### config.mk
export PLATFORM = asap7
export DESIGN_NAME = branch_rs
export DESIGN_NICKNAME = d
export VERILOG_FILES = /design/src/rtl/branch_rs.sv
export SDC_FILE = /design/constraint.sdc
export NUM_CORES = 2
export LEC_CHECK = 0
export ABC_AREA = 1
export BUFFER_PORTS_ARGS = -buffer_cell BUFx2_ASAP7_75t_R
export CORE_ASPECT_RATIO = 0.75
export CORE_MARGIN = 1.2
export CORE_UTILIZATION = 25
export CORNER = TC
export CTS_BUF_LIST = BUFx16f_ASAP7_75t_R
export CTS_CLUSTER_DIAMETER = 20
export DETAILED_ROUTE_END_ITERATION = 10
export MAX_ROUTING_LAYER = M5
export SLEW_MARGIN = 20
export SYNTH_ARGS = -nofsm -noshare
export SYNTH_HDL_FRONTEND = slang
export SYNTH_SLANG_ARGS = --single-unit
### constraint.sdc
# times in ps, capacitances in fF
create_clock -name clk -period 450 [get_ports clk]
set_input_delay 90 -clock clk [delete_from_list [all_inputs] [get_ports clk]]
set_output_delay 90 -clock clk [all_outputs]
set_load 2 [all_outputs]
### src/rtl/branch_rs.sv
// branch_rs: in-order reservation station for control-flow µops (JAL, JALR,
// conditional branches). Buffers dispatched branches in a circular queue,
// snoops the CDB for missing source operands, and issues the oldest branch
// to the comparator once both of its operands are ready.
//
// Ports:
//   clk, rst          clock, synchronous active-high reset
//   flush             squash: empties the queue, suppresses issue
//   dispatch_*        incoming branch µop (instr/pc/imm/tag + two sources)
//   rs_full           combinational: station holds RS_DEPTH entries
//   cdb_valid/tag/data  common data bus broadcast
//   rs1_v, rs2_v, pc, imm, instr, branch_tag  registered issue payload
//   comp_issue        registered issue strobe, one cycle per issued entry
module branch_rs #(
  parameter int unsigned ROB_DEPTH = 4,
  parameter int unsigned RS_DEPTH  = 4
) (
  input  logic                         clk,
  input  logic                         rst,
  input  logic                         flush,
  input  logic                         dispatch_valid,
  input  logic [31:0]                  dispatch_instr,
  input  logic [31:0]                  dispatch_pc,
  input  logic [31:0]                  dispatch_imm,
  input  logic [$clog2(ROB_DEPTH)-1:0] dispatch_tag,
  input  logic                         dispatch_rs1_ready,
  input  logic [31:0]                  dispatch_rs1_v,
  input  logic [$clog2(ROB_DEPTH)-1:0] dispatch_rs1_tag,
  input  logic                         dispatch_rs2_ready,
  input  logic [31:0]                  dispatch_rs2_v,
  input  logic [$clog2(ROB_DEPTH)-1:0] dispatch_rs2_tag,
  output logic                         rs_full,
  input  logic                         cdb_valid,
  input  logic [$clog2(ROB_DEPTH)-1:0] cdb_tag,
  input  logic [31:0]                  cdb_data,
  output logic [31:0]                  rs1_v,
  output logic [31:0]                  rs2_v,
  output logic [31:0]                  pc,
  output logic [31:0]                  imm,
  output logic [31:0]                  instr,
  output logic [$clog2(ROB_DEPTH)-1:0] branch_tag,
  output logic                         comp_issue
);

  localparam int unsigned TW = $clog2(ROB_DEPTH);
  localparam int unsigned PW = $clog2(RS_DEPTH);
  localparam int unsigned CW = PW + 1;

  // RV32 base opcodes for the control-flow classes handled here
  localparam logic [6:0] OP_B_JAL  = 7'b1101111;
  localparam logic [6:0] OP_B_JALR = 7'b1100111;
  localparam logic [6:0] OP_B_BR   = 7'b1100011;

  typedef struct packed {
    logic [31:0]   instr;
    logic [31:0]   pc;
    logic [31:0]   imm;
    logic [TW-1:0] tag;
    logic          rs1_rdy;
    logic [31:0]   rs1_v;
    logic [TW-1:0] rs1_tag;
    logic          rs2_rdy;
    logic [31:0]   rs2_v;
    logic [TW-1:0] rs2_tag;
  } entry_t;

  entry_t                ent_q [RS_DEPTH];
  entry_t                ent_d [RS_DEPTH];
  logic [RS_DEPTH-1:0]   vld_q, vld_d;
  logic [PW-1:0]         head_q, head_d;
  logic [PW-1:0]         tail_q, tail_d;
  logic [CW-1:0]         count_q, count_d;

  logic [31:0]           rs1_v_q, rs1_v_d;
  logic [31:0]           rs2_v_q, rs2_v_d;
  logic [31:0]           pc_q, pc_d;
  logic [31:0]           imm_q, imm_d;
  logic [31:0]           instr_q, instr_d;
  logic [TW-1:0]         tag_q, tag_d;
  logic                  issue_q, issue_d;

  logic                  do_disp;
  logic                  do_issue;
  logic                  force1, force2;
  entry_t                new_ent;

  assign rs_full = (count_q == CW'(RS_DEPTH));

  assign do_disp  = dispatch_valid && !rs_full;
  assign do_issue = (count_q != '0) && ent_q[head_q].rs1_rdy && ent_q[head_q].rs2_rdy;

  // Opcode-based ready forcing for sources the instruction does not read
  always_comb begin
    force1 = 1'b0;
    force2 = 1'b0;
    case (dispatch_instr[6:0])
      OP_B_JAL:  begin force1 = 1'b1; force2 = 1'b1; end
      OP_B_JALR: begin force2 = 1'b1; end
      OP_B_BR:   begin end
      default:   begin end
    endcase
  end

  // Build the entry to be written, including same-cycle CDB bypass
  always_comb begin
    new_ent         = '0;
    new_ent.instr   = dispatch_instr;
    new_ent.pc      = dispatch_pc;
    new_ent.imm     = dispatch_imm;
    new_ent.tag     = dispatch_tag;
    new_ent.rs1_tag = dispatch_rs1_tag;
    new_ent.rs2_tag = dispatch_rs2_tag;
    new_ent.rs1_v   = dispatch_rs1_v;
    new_ent.rs2_v   = dispatch_rs2_v;
    new_ent.rs1_rdy = dispatch_rs1_ready || force1;
    new_ent.rs2_rdy = dispatch_rs2_ready || force2;
    if (!new_ent.rs1_rdy && cdb_valid && (cdb_tag == dispatch_rs1_tag)) begin
      new_ent.rs1_rdy = 1'b1;
      new_ent.rs1_v   = cdb_data;
    end
    if (!new_ent.rs2_rdy && cdb_valid && (cdb_tag == dispatch_rs2_tag)) begin
      new_ent.rs2_rdy = 1'b1;
      new_ent.rs2_v   = cdb_data;
    end
  end

  // Next-state: wakeup, issue, dispatch, count; flush overrides all of it
  always_comb begin
    ent_d     = ent_q;
    vld_d     = vld_q;
    head_d    = head_q;
    tail_d    = tail_q;
    count_d   = count_q;
    rs1_v_d   = rs1_v_q;
    rs2_v_d   = rs2_v_q;
    pc_d      = pc_q;
    imm_d     = imm_q;
    instr_d   = instr_q;
    tag_d     = tag_q;
    issue_d   = 1'b0;

    for (int unsigned i = 0; i < RS_DEPTH; i++) begin
      if (vld_q[i] && cdb_valid) begin
        if (!ent_q[i].rs1_rdy && (ent_q[i].rs1_tag == cdb_tag)) begin
          ent_d[i].rs1_rdy = 1'b1;
          ent_d[i].rs1_v   = cdb_data;
        end
        if (!ent_q[i].rs2_rdy && (ent_q[i].rs2_tag == cdb_tag)) begin
          ent_d[i].rs2_rdy = 1'b1;
          ent_d[i].rs2_v   = cdb_data;
        end
      end
    end

    if (do_issue) begin
      rs1_v_d       = ent_q[head_q].rs1_v;
      rs2_v_d       = ent_q[head_q].rs2_v;
      pc_d          = ent_q[head_q].pc;
      imm_d         = ent_q[head_q].imm;
      instr_d       = ent_q[head_q].instr;
      tag_d         = ent_q[head_q].tag;
      issue_d       = 1'b1;
      vld_d[head_q] = 1'b0;
      ent_d[head_q].rs1_rdy = 1'b0;
      ent_d[head_q].rs2_rdy = 1'b0;
      head_d        = head_q + PW'(1);
    end

    if (do_disp) begin
      ent_d[tail_q] = new_ent;
      vld_d[tail_q] = 1'b1;
      tail_d        = tail_q + PW'(1);
    end

    if (do_disp && !do_issue) begin
      count_d = count_q + CW'(1);
    end else if (!do_disp && do_issue) begin
      count_d = count_q - CW'(1);
    end

    if (flush) begin
      vld_d   = '0;
      head_d  = '0;
      tail_d  = '0;
      count_d = '0;
      issue_d = 1'b0;
      rs1_v_d = rs1_v_q;
      rs2_v_d = rs2_v_q;
      pc_d    = pc_q;
      imm_d   = imm_q;
      instr_d = instr_q;
      tag_d   = tag_q;
      for (int unsigned i = 0; i < RS_DEPTH; i++) begin
        ent_d[i]         = ent_q[i];
        ent_d[i].rs1_rdy = 1'b0;
        ent_d[i].rs2_rdy = 1'b0;
      end
    end
  end

  always_ff @(posedge clk) begin
    if (rst) begin
      for (int unsigned i = 0; i < RS_DEPTH; i++) begin
        ent_q[i] <= '0;
      end
      vld_q   <= '0;
      head_q  <= '0;
      tail_q  <= '0;
      count_q <= '0;
      rs1_v_q <= '0;
      rs2_v_q <= '0;
      pc_q    <= '0;
      imm_q   <= '0;
      instr_q <= '0;
      tag_q   <= '0;
      issue_q <= 1'b0;
    end else begin
      for (int unsigned i = 0; i < RS_DEPTH; i++) begin
        ent_q[i] <= ent_d[i];
      end
      vld_q   <= vld_d;
      head_q  <= head_d;
      tail_q  <= tail_d;
      count_q <= count_d;
      rs1_v_q <= rs1_v_d;
      rs2_v_q <= rs2_v_d;
      pc_q    <= pc_d;
      imm_q   <= imm_d;
      instr_q <= instr_d;
      tag_q   <= tag_d;
      issue_q <= issue_d;
    end
  end

  assign rs1_v      = rs1_v_q;
  assign rs2_v      = rs2_v_q;
  assign pc         = pc_q;
  assign imm        = imm_q;
  assign instr      = instr_q;
  assign branch_tag = tag_q;
  assign comp_issue = issue_q;

endmodule

; ---- Word level (Yosys, flattened, before mapping)
; Index checks and enable logic that the tools add are counted.
[word_totals]
word_cells = 170
ff_bits = 846
in_bits = 207
out_inout_bits = 164
[op_classes]
n_reduce_logical = 45
bitwise_logic = 6
add_sub_neg = 4
order_cmp = 8
muxes = 43
eq_ne = 13
[ops]
columns = operator, n
row1 = $bwmux 672, 3
row2 = $mux 672, 2
row3 = $demux 168 s2, 3
row4 = $mux 33, 18
row5 = $mux 168, 3
row6 = $bmux 168 s2, 1
row7 = $mux 70, 1
row8 = $mux 35, 1
row9 = $logic_and 1x1->1, 25
row10 = $eq 2x2->1, 10
row11 = $eq 7x7->1 const B, 2
row12 = $logic_not 1->1, 13
row13 = $mux 4, 2
row14 = $ge 3x3->1 const B, 2
row15 = $lt 2x3->1 const B, 2
row16 = $lt 3x1->1 const B, 2
row17 = $mux 3, 2
row18 = $not 2->3, 2
row19 = $mux 1, 5
row20 = $add 2x1->2 const B, 2
row21 = $and 4x4->4, 1
row22 = $demux 1 s2, 2
row23 = $ge 2x1->1 const B, 2
row24 = $not 4->4, 1
row25 = other kinds (10), 12

; ---- Logic depth before layout (Yosys ltp)
[depth]
depth_word = 10
ltp_mapped = 12
depth_no_buf = 10

; ---- Worst setup path after synthesis
; Ideal clock, no wire load.
[synth_path]
kind = in2reg
startpoint = input cdb_tag[0]
endpoint = register ent_q[351] (netlist name)
t_arrival_ps = 340.4
slack_ps = 88.6
setup_ps = 21.0
required_time_ps = 429.0
n_path_buf = 2
stages = 9
cell_sequence = BUFx3 XNOR2x2 NAND3x2 NOR2x1 INVx2 BUFx3 AND2x2 OAI21x1 AOI21x1
[synth_between]
elab_chain_cells = 9
word_cells_on_any_way = 12
classes_between = 2 x eq/ne / 8 x mux / 2 x reduce/logical
[synth_rtl]
columns = element, line_no
row1 = "start, declared", 34  ; input logic [$clog2(ROB_DEPTH)-1:0] cdb_tag,
row2 = $eq 2x2->1, 148  ; if (!ent_q[i].rs2_rdy && (ent_q[i].rs2_tag == cdb_tag)) begin
row3 = $logic_and 1x1->1, 148
row4 = $mux 33, 148
row5 = $mux 33, 143  ; if (vld_q[i] && cdb_valid) begin
row6 = $bwmux 672, 164  ; ent_d[head_q].rs1_rdy = 1'b0;
row7 = $bwmux 672, 165  ; ent_d[head_q].rs2_rdy = 1'b0;
row8 = $mux 672, 155  ; if (do_issue) begin
row9 = $bwmux 672, 170  ; ent_d[tail_q] = new_ent;
row10 = $mux 672 *, 169  ; if (do_disp) begin
row11 = "end signal, assigned by index", 219  ; ent_q[i] <= ent_d[i];
row12 = "end, declared", 67  ; entry_t ent_q [RS_DEPTH];
; Mark *: on every way between the ends. The rest lies on a longest branch, timed or not.
; A chain may end at the register's enable or synchronous reset.

; ---- Final worst setup path
[layout_path]
startpoint = register count_q[0]
endpoint = register ent_q[179] (netlist name)
[layout_between]
elab_chain_cells = 6
word_cells_on_any_way = 9
classes_between = 1 x eq/ne / 3 x mux / 5 x reduce/logical
[layout_rtl]
columns = element, line_no
row1 = "start, declared", 72  ; logic [CW-1:0] count_q, count_d;
row2 = "start signal, assigned", 224  ; count_q <= count_d;
row3 = $reduce_bool 3->1, 90  ; assign do_issue = (count_q != '0) && ent_q[head_q].rs1_rdy && ent_q[head_q].rs2_rdy;
row4 = $logic_and 1x1->1 (2 in a row), 90
row5 = $mux 672, 155
row6 = $bwmux 672, 170
row7 = $mux 672 *, 169
; Marks and branches as above.

==> run metrics <==
status finished clean; actual slew at the worst max-slew pin 278.0 ps; Peak Freq 2342 MHz; Hold Crit Depth 2; PortBufs 370; Worst Path Required 523 ps; dominant cell type by area after synthesis DFFHQNx1; CORE AREA 2501 um^2; Worst setup SP type register; Lkg Pwr 662.3 nW; CTS Root Cell BUFx16f; CTS tree built; final instance area 682.7 um^2; critical path type register to register; min Tclk post-route 427.0 ps; residual DRC count 0; sequential area share after synthesis 39.15%; H-tree Lvls 2; Final Skew 11.43 ps; #FFs+latches synth 846; starting density of the core 25.20%; DR WL/cell 3.088 um; max-cap violation count 0; Area Overhead vs Synth 8.349%; Max transition margin 13.11%; M3 usage 13.67%; Via Count 44,870; width of the die 60.37 um; Detail Route Antenna Nets 0; VDD IR max 3.933 mV; Tot GR Track Use 9.477%; Hold Fails Final Rpt 0; max-slew violation count 0; RSZ-0062 raised after global routing no; M4 Usage GRT 1.641%; worst reg2reg path startpoint count_q[0]$_SDFFE_PP0P_; FFs w/ async S/R, synth 0%; Crit path max-delay family buffers and inverters; setup bufs post-CTS 0; M2 Use GR 18.32%; hold crit path type primary input to register; Final period util 94.88%; Critical-path top delay cell DFFHQNx1; DRT iter0 DRCs 539; count of cell types in the netlist 33; die area 2770 um^2; R2R cell count 8; Tot Pwr 4.592 mW; Syn Nets 5,116; Die Ht 45.88 um; Fin Setup TNS 0 ps; CP Depth 8; Sink Count 846; final worst setup slack 23.05 ps; largest net degree at the start of global routing 115; CP endpoint kind register; row count 160; RePlAce Congestion 0.6236; Clock Latency Late Sink 95 ps; vias per cell 7.990; CTS clk-pin slew, worst paths 23 ps; cts bufs inserted 50; largest cells by area after synthesis DFFHQNx1, OA21x2, AOI21x1; cts hold-fix bufs 0; Critical Path AT 500 ps; final setup fails 0; Yosys warning count 1; flip-flop cell with the highest count after synthesis DFFHQNx1; crit path buf inv count 3; critical path, cell by cell NAND2x2 > OAI21x1 > INVx2 > AND3x1 > BUFx10 > BUFx24 > OA21x2 > AOI21x1; Antenna Cells 0; PwrDens 6726 nW/um^2; gr ovfl total 0; Yosys top cell area share 39.15%; CP peak stage delay 73 ps; pre-CTS setup slack 38.12 ps; count leader, synth OA21x2; Crit Path Max Fanout 70; Mean Syn Cell Area 0.1284 um^2; post-CTS sizing 0; first-pass GRT wire length 25,040 um; Final #Nets 5,301; gate count of the mapped netlist 4,909; R2R Path End ent_q[179]$_SDFFE_PP0N_; DP HPWL 11,890 um; fraction of layout instances using a drive strength above 1 35.53%; CTS max path bufs 3; Post-Synthesis Cell Area 630.1 um^2; hold path startpoint dispatch_instr[25]; 1st-pass router iterations 7; synth cell count leaders OA21x2, DFFHQNx1, INVx1, AOI21x1, OAI21x1; Reg2Reg Setup Slack 23 ps; Post-Route WL 17,350 um; vias in the first global route 39,680; hold endpoint ent_q[665]$_SDFFE_PP0P_; # IOs 371; placed inst area 660.3 um^2; Top Usage Layer GRT M2
## worst reg2reg max path, stage by stage, from the launching register on
cell and delay (ps):
DFFHQNx1 73, NAND2x2 20, OAI21x1 36, INVx2 23, AND3x1 36, BUFx10 39
BUFx24 71, OA21x2 98, AOI21x1 13
## cell families (layout without fill, tap and decap cells)
| logic type | Yosys count | in the layout | synth area share (%) |
|---|---|---|---|
| AO/OA/AOI/OAI | 2456 | 2456 | 43.39 |
| XOR/XNOR | 18 | 18 | 0.4582 |
| buffers and inverters | 1115 | 1340 | 9.950 |
| flip-flops | 846 | 846 | 39.15 |
| AND/OR/NAND/NOR | 474 | 474 | 7.051 |
## power breakdown
group / internal [mW] / switching [mW] / total (mW)
combinational: 0.209 / 0.315 / 0.524
clock: 0.873 / 0.874 / 1.75
sequential: 2.29 / 0.0265 / 2.32
total: 3.38 / 1.22 / 4.59
## layout by cell type, fill, tap and decap left out, types with 4 or more instances in the layout
cell type / Yosys / final
NAND2x1: 319 / 319
DFFHQNx1: 846 / 846
AOI221x1: 30 / 30
AND3x1: 20 / 20
INVx2: 7 / 24
BUFx2: 329 / 369
AOI22x1: 133 / 133
OAI21x1: 390 / 390
BUFx6f: 1 / 68
INVx1: 696 / 696
INVx3: 1 / 10
AOI21x1: 604 / 604
OA211x2: 50 / 50
BUFx3: 54 / 90
AO22x1: 30 / 30
OR3x1: 15 / 15
OR2x2: 13 / 13
BUFx16f: 0 / 55
NAND3x1: 28 / 28
OA21x2: 1065 / 1065
AO21x1: 154 / 152
NOR2x1: 46 / 46
BUFx10: 0 / 13
XNOR2x2: 16 / 16
AND2x2: 19 / 19
NAND2x2: 5 / 5
NOR2x2: 4 / 4
## how the worst max path moves through the flow
stage / start / end / slack, ps
2_1_floorplan: cdb_tag[0] / ent_q[351]$_SDFFE_PP0N_ / 89
4_1_cts: head_q[1]$_SDFFE_PP0P_ / pc[29]$_SDFFE_PP0P_ / 46
6_report: count_q[0]$_SDFFE_PP0P_ / ent_q[179]$_SDFFE_PP0N_ / 23
5_1_grt: head_q[0]$_SDFFE_PP0P_ / rs2_v[11]$_SDFFE_PP0P_ / 20
3_3_place_gp: dispatch_valid / ent_q[557]$_SDFFE_PP0N_ / 40
3_5_place_dp: dispatch_valid / ent_q[557]$_SDFFE_PP0N_ / 38
## layout make-up
| type | count | area, um^2 |
|---|---|---|
| clock buffers | 55 | 17.64 |
| multi-input cells | 2948 | 320.7 |
| clock inverters | 37 | 3.893 |
| well taps | 482 | 14.06 |
| inverters | 705 | 31.29 |
| repair buffers | 543 | 48.39 |
| flip-flops and latches | 846 | 246.7 |
| fillers | 10710 | 1818 |
## sequential cells by signal, indices dropped and copies added (netlist names)
name,flops
comp_issue,1
imm,32
tail_q,2
head_q,2
branch_tag,2
instr,32
ent_q,672
rs1_v,32
vld_q,4
pc,32
rs2_v,32
count_q,3
## routing by layer
metal	up-vias	wire length, um
M7	-	0
M6	0	0
M5	0	767
M4	442	1400
M3	2314	7760
M2	25300	7417
M1	16810	-
## stage by stage
stage / hold slack [ps] / util (%) / std cells
after floorplan: 51.07 / - / 4909
after global placement: 52.16 / 26.40 / 5522
after detailed placement: 52.65 / 26.40 / 5522
after CTS: 1.168 / 27.26 / 5614
after global routing: 9.621 / 27.30 / 5616
final: 16.70 / 27.30 / 5616
No activity file was read; power rests on OpenSTA's default activity.
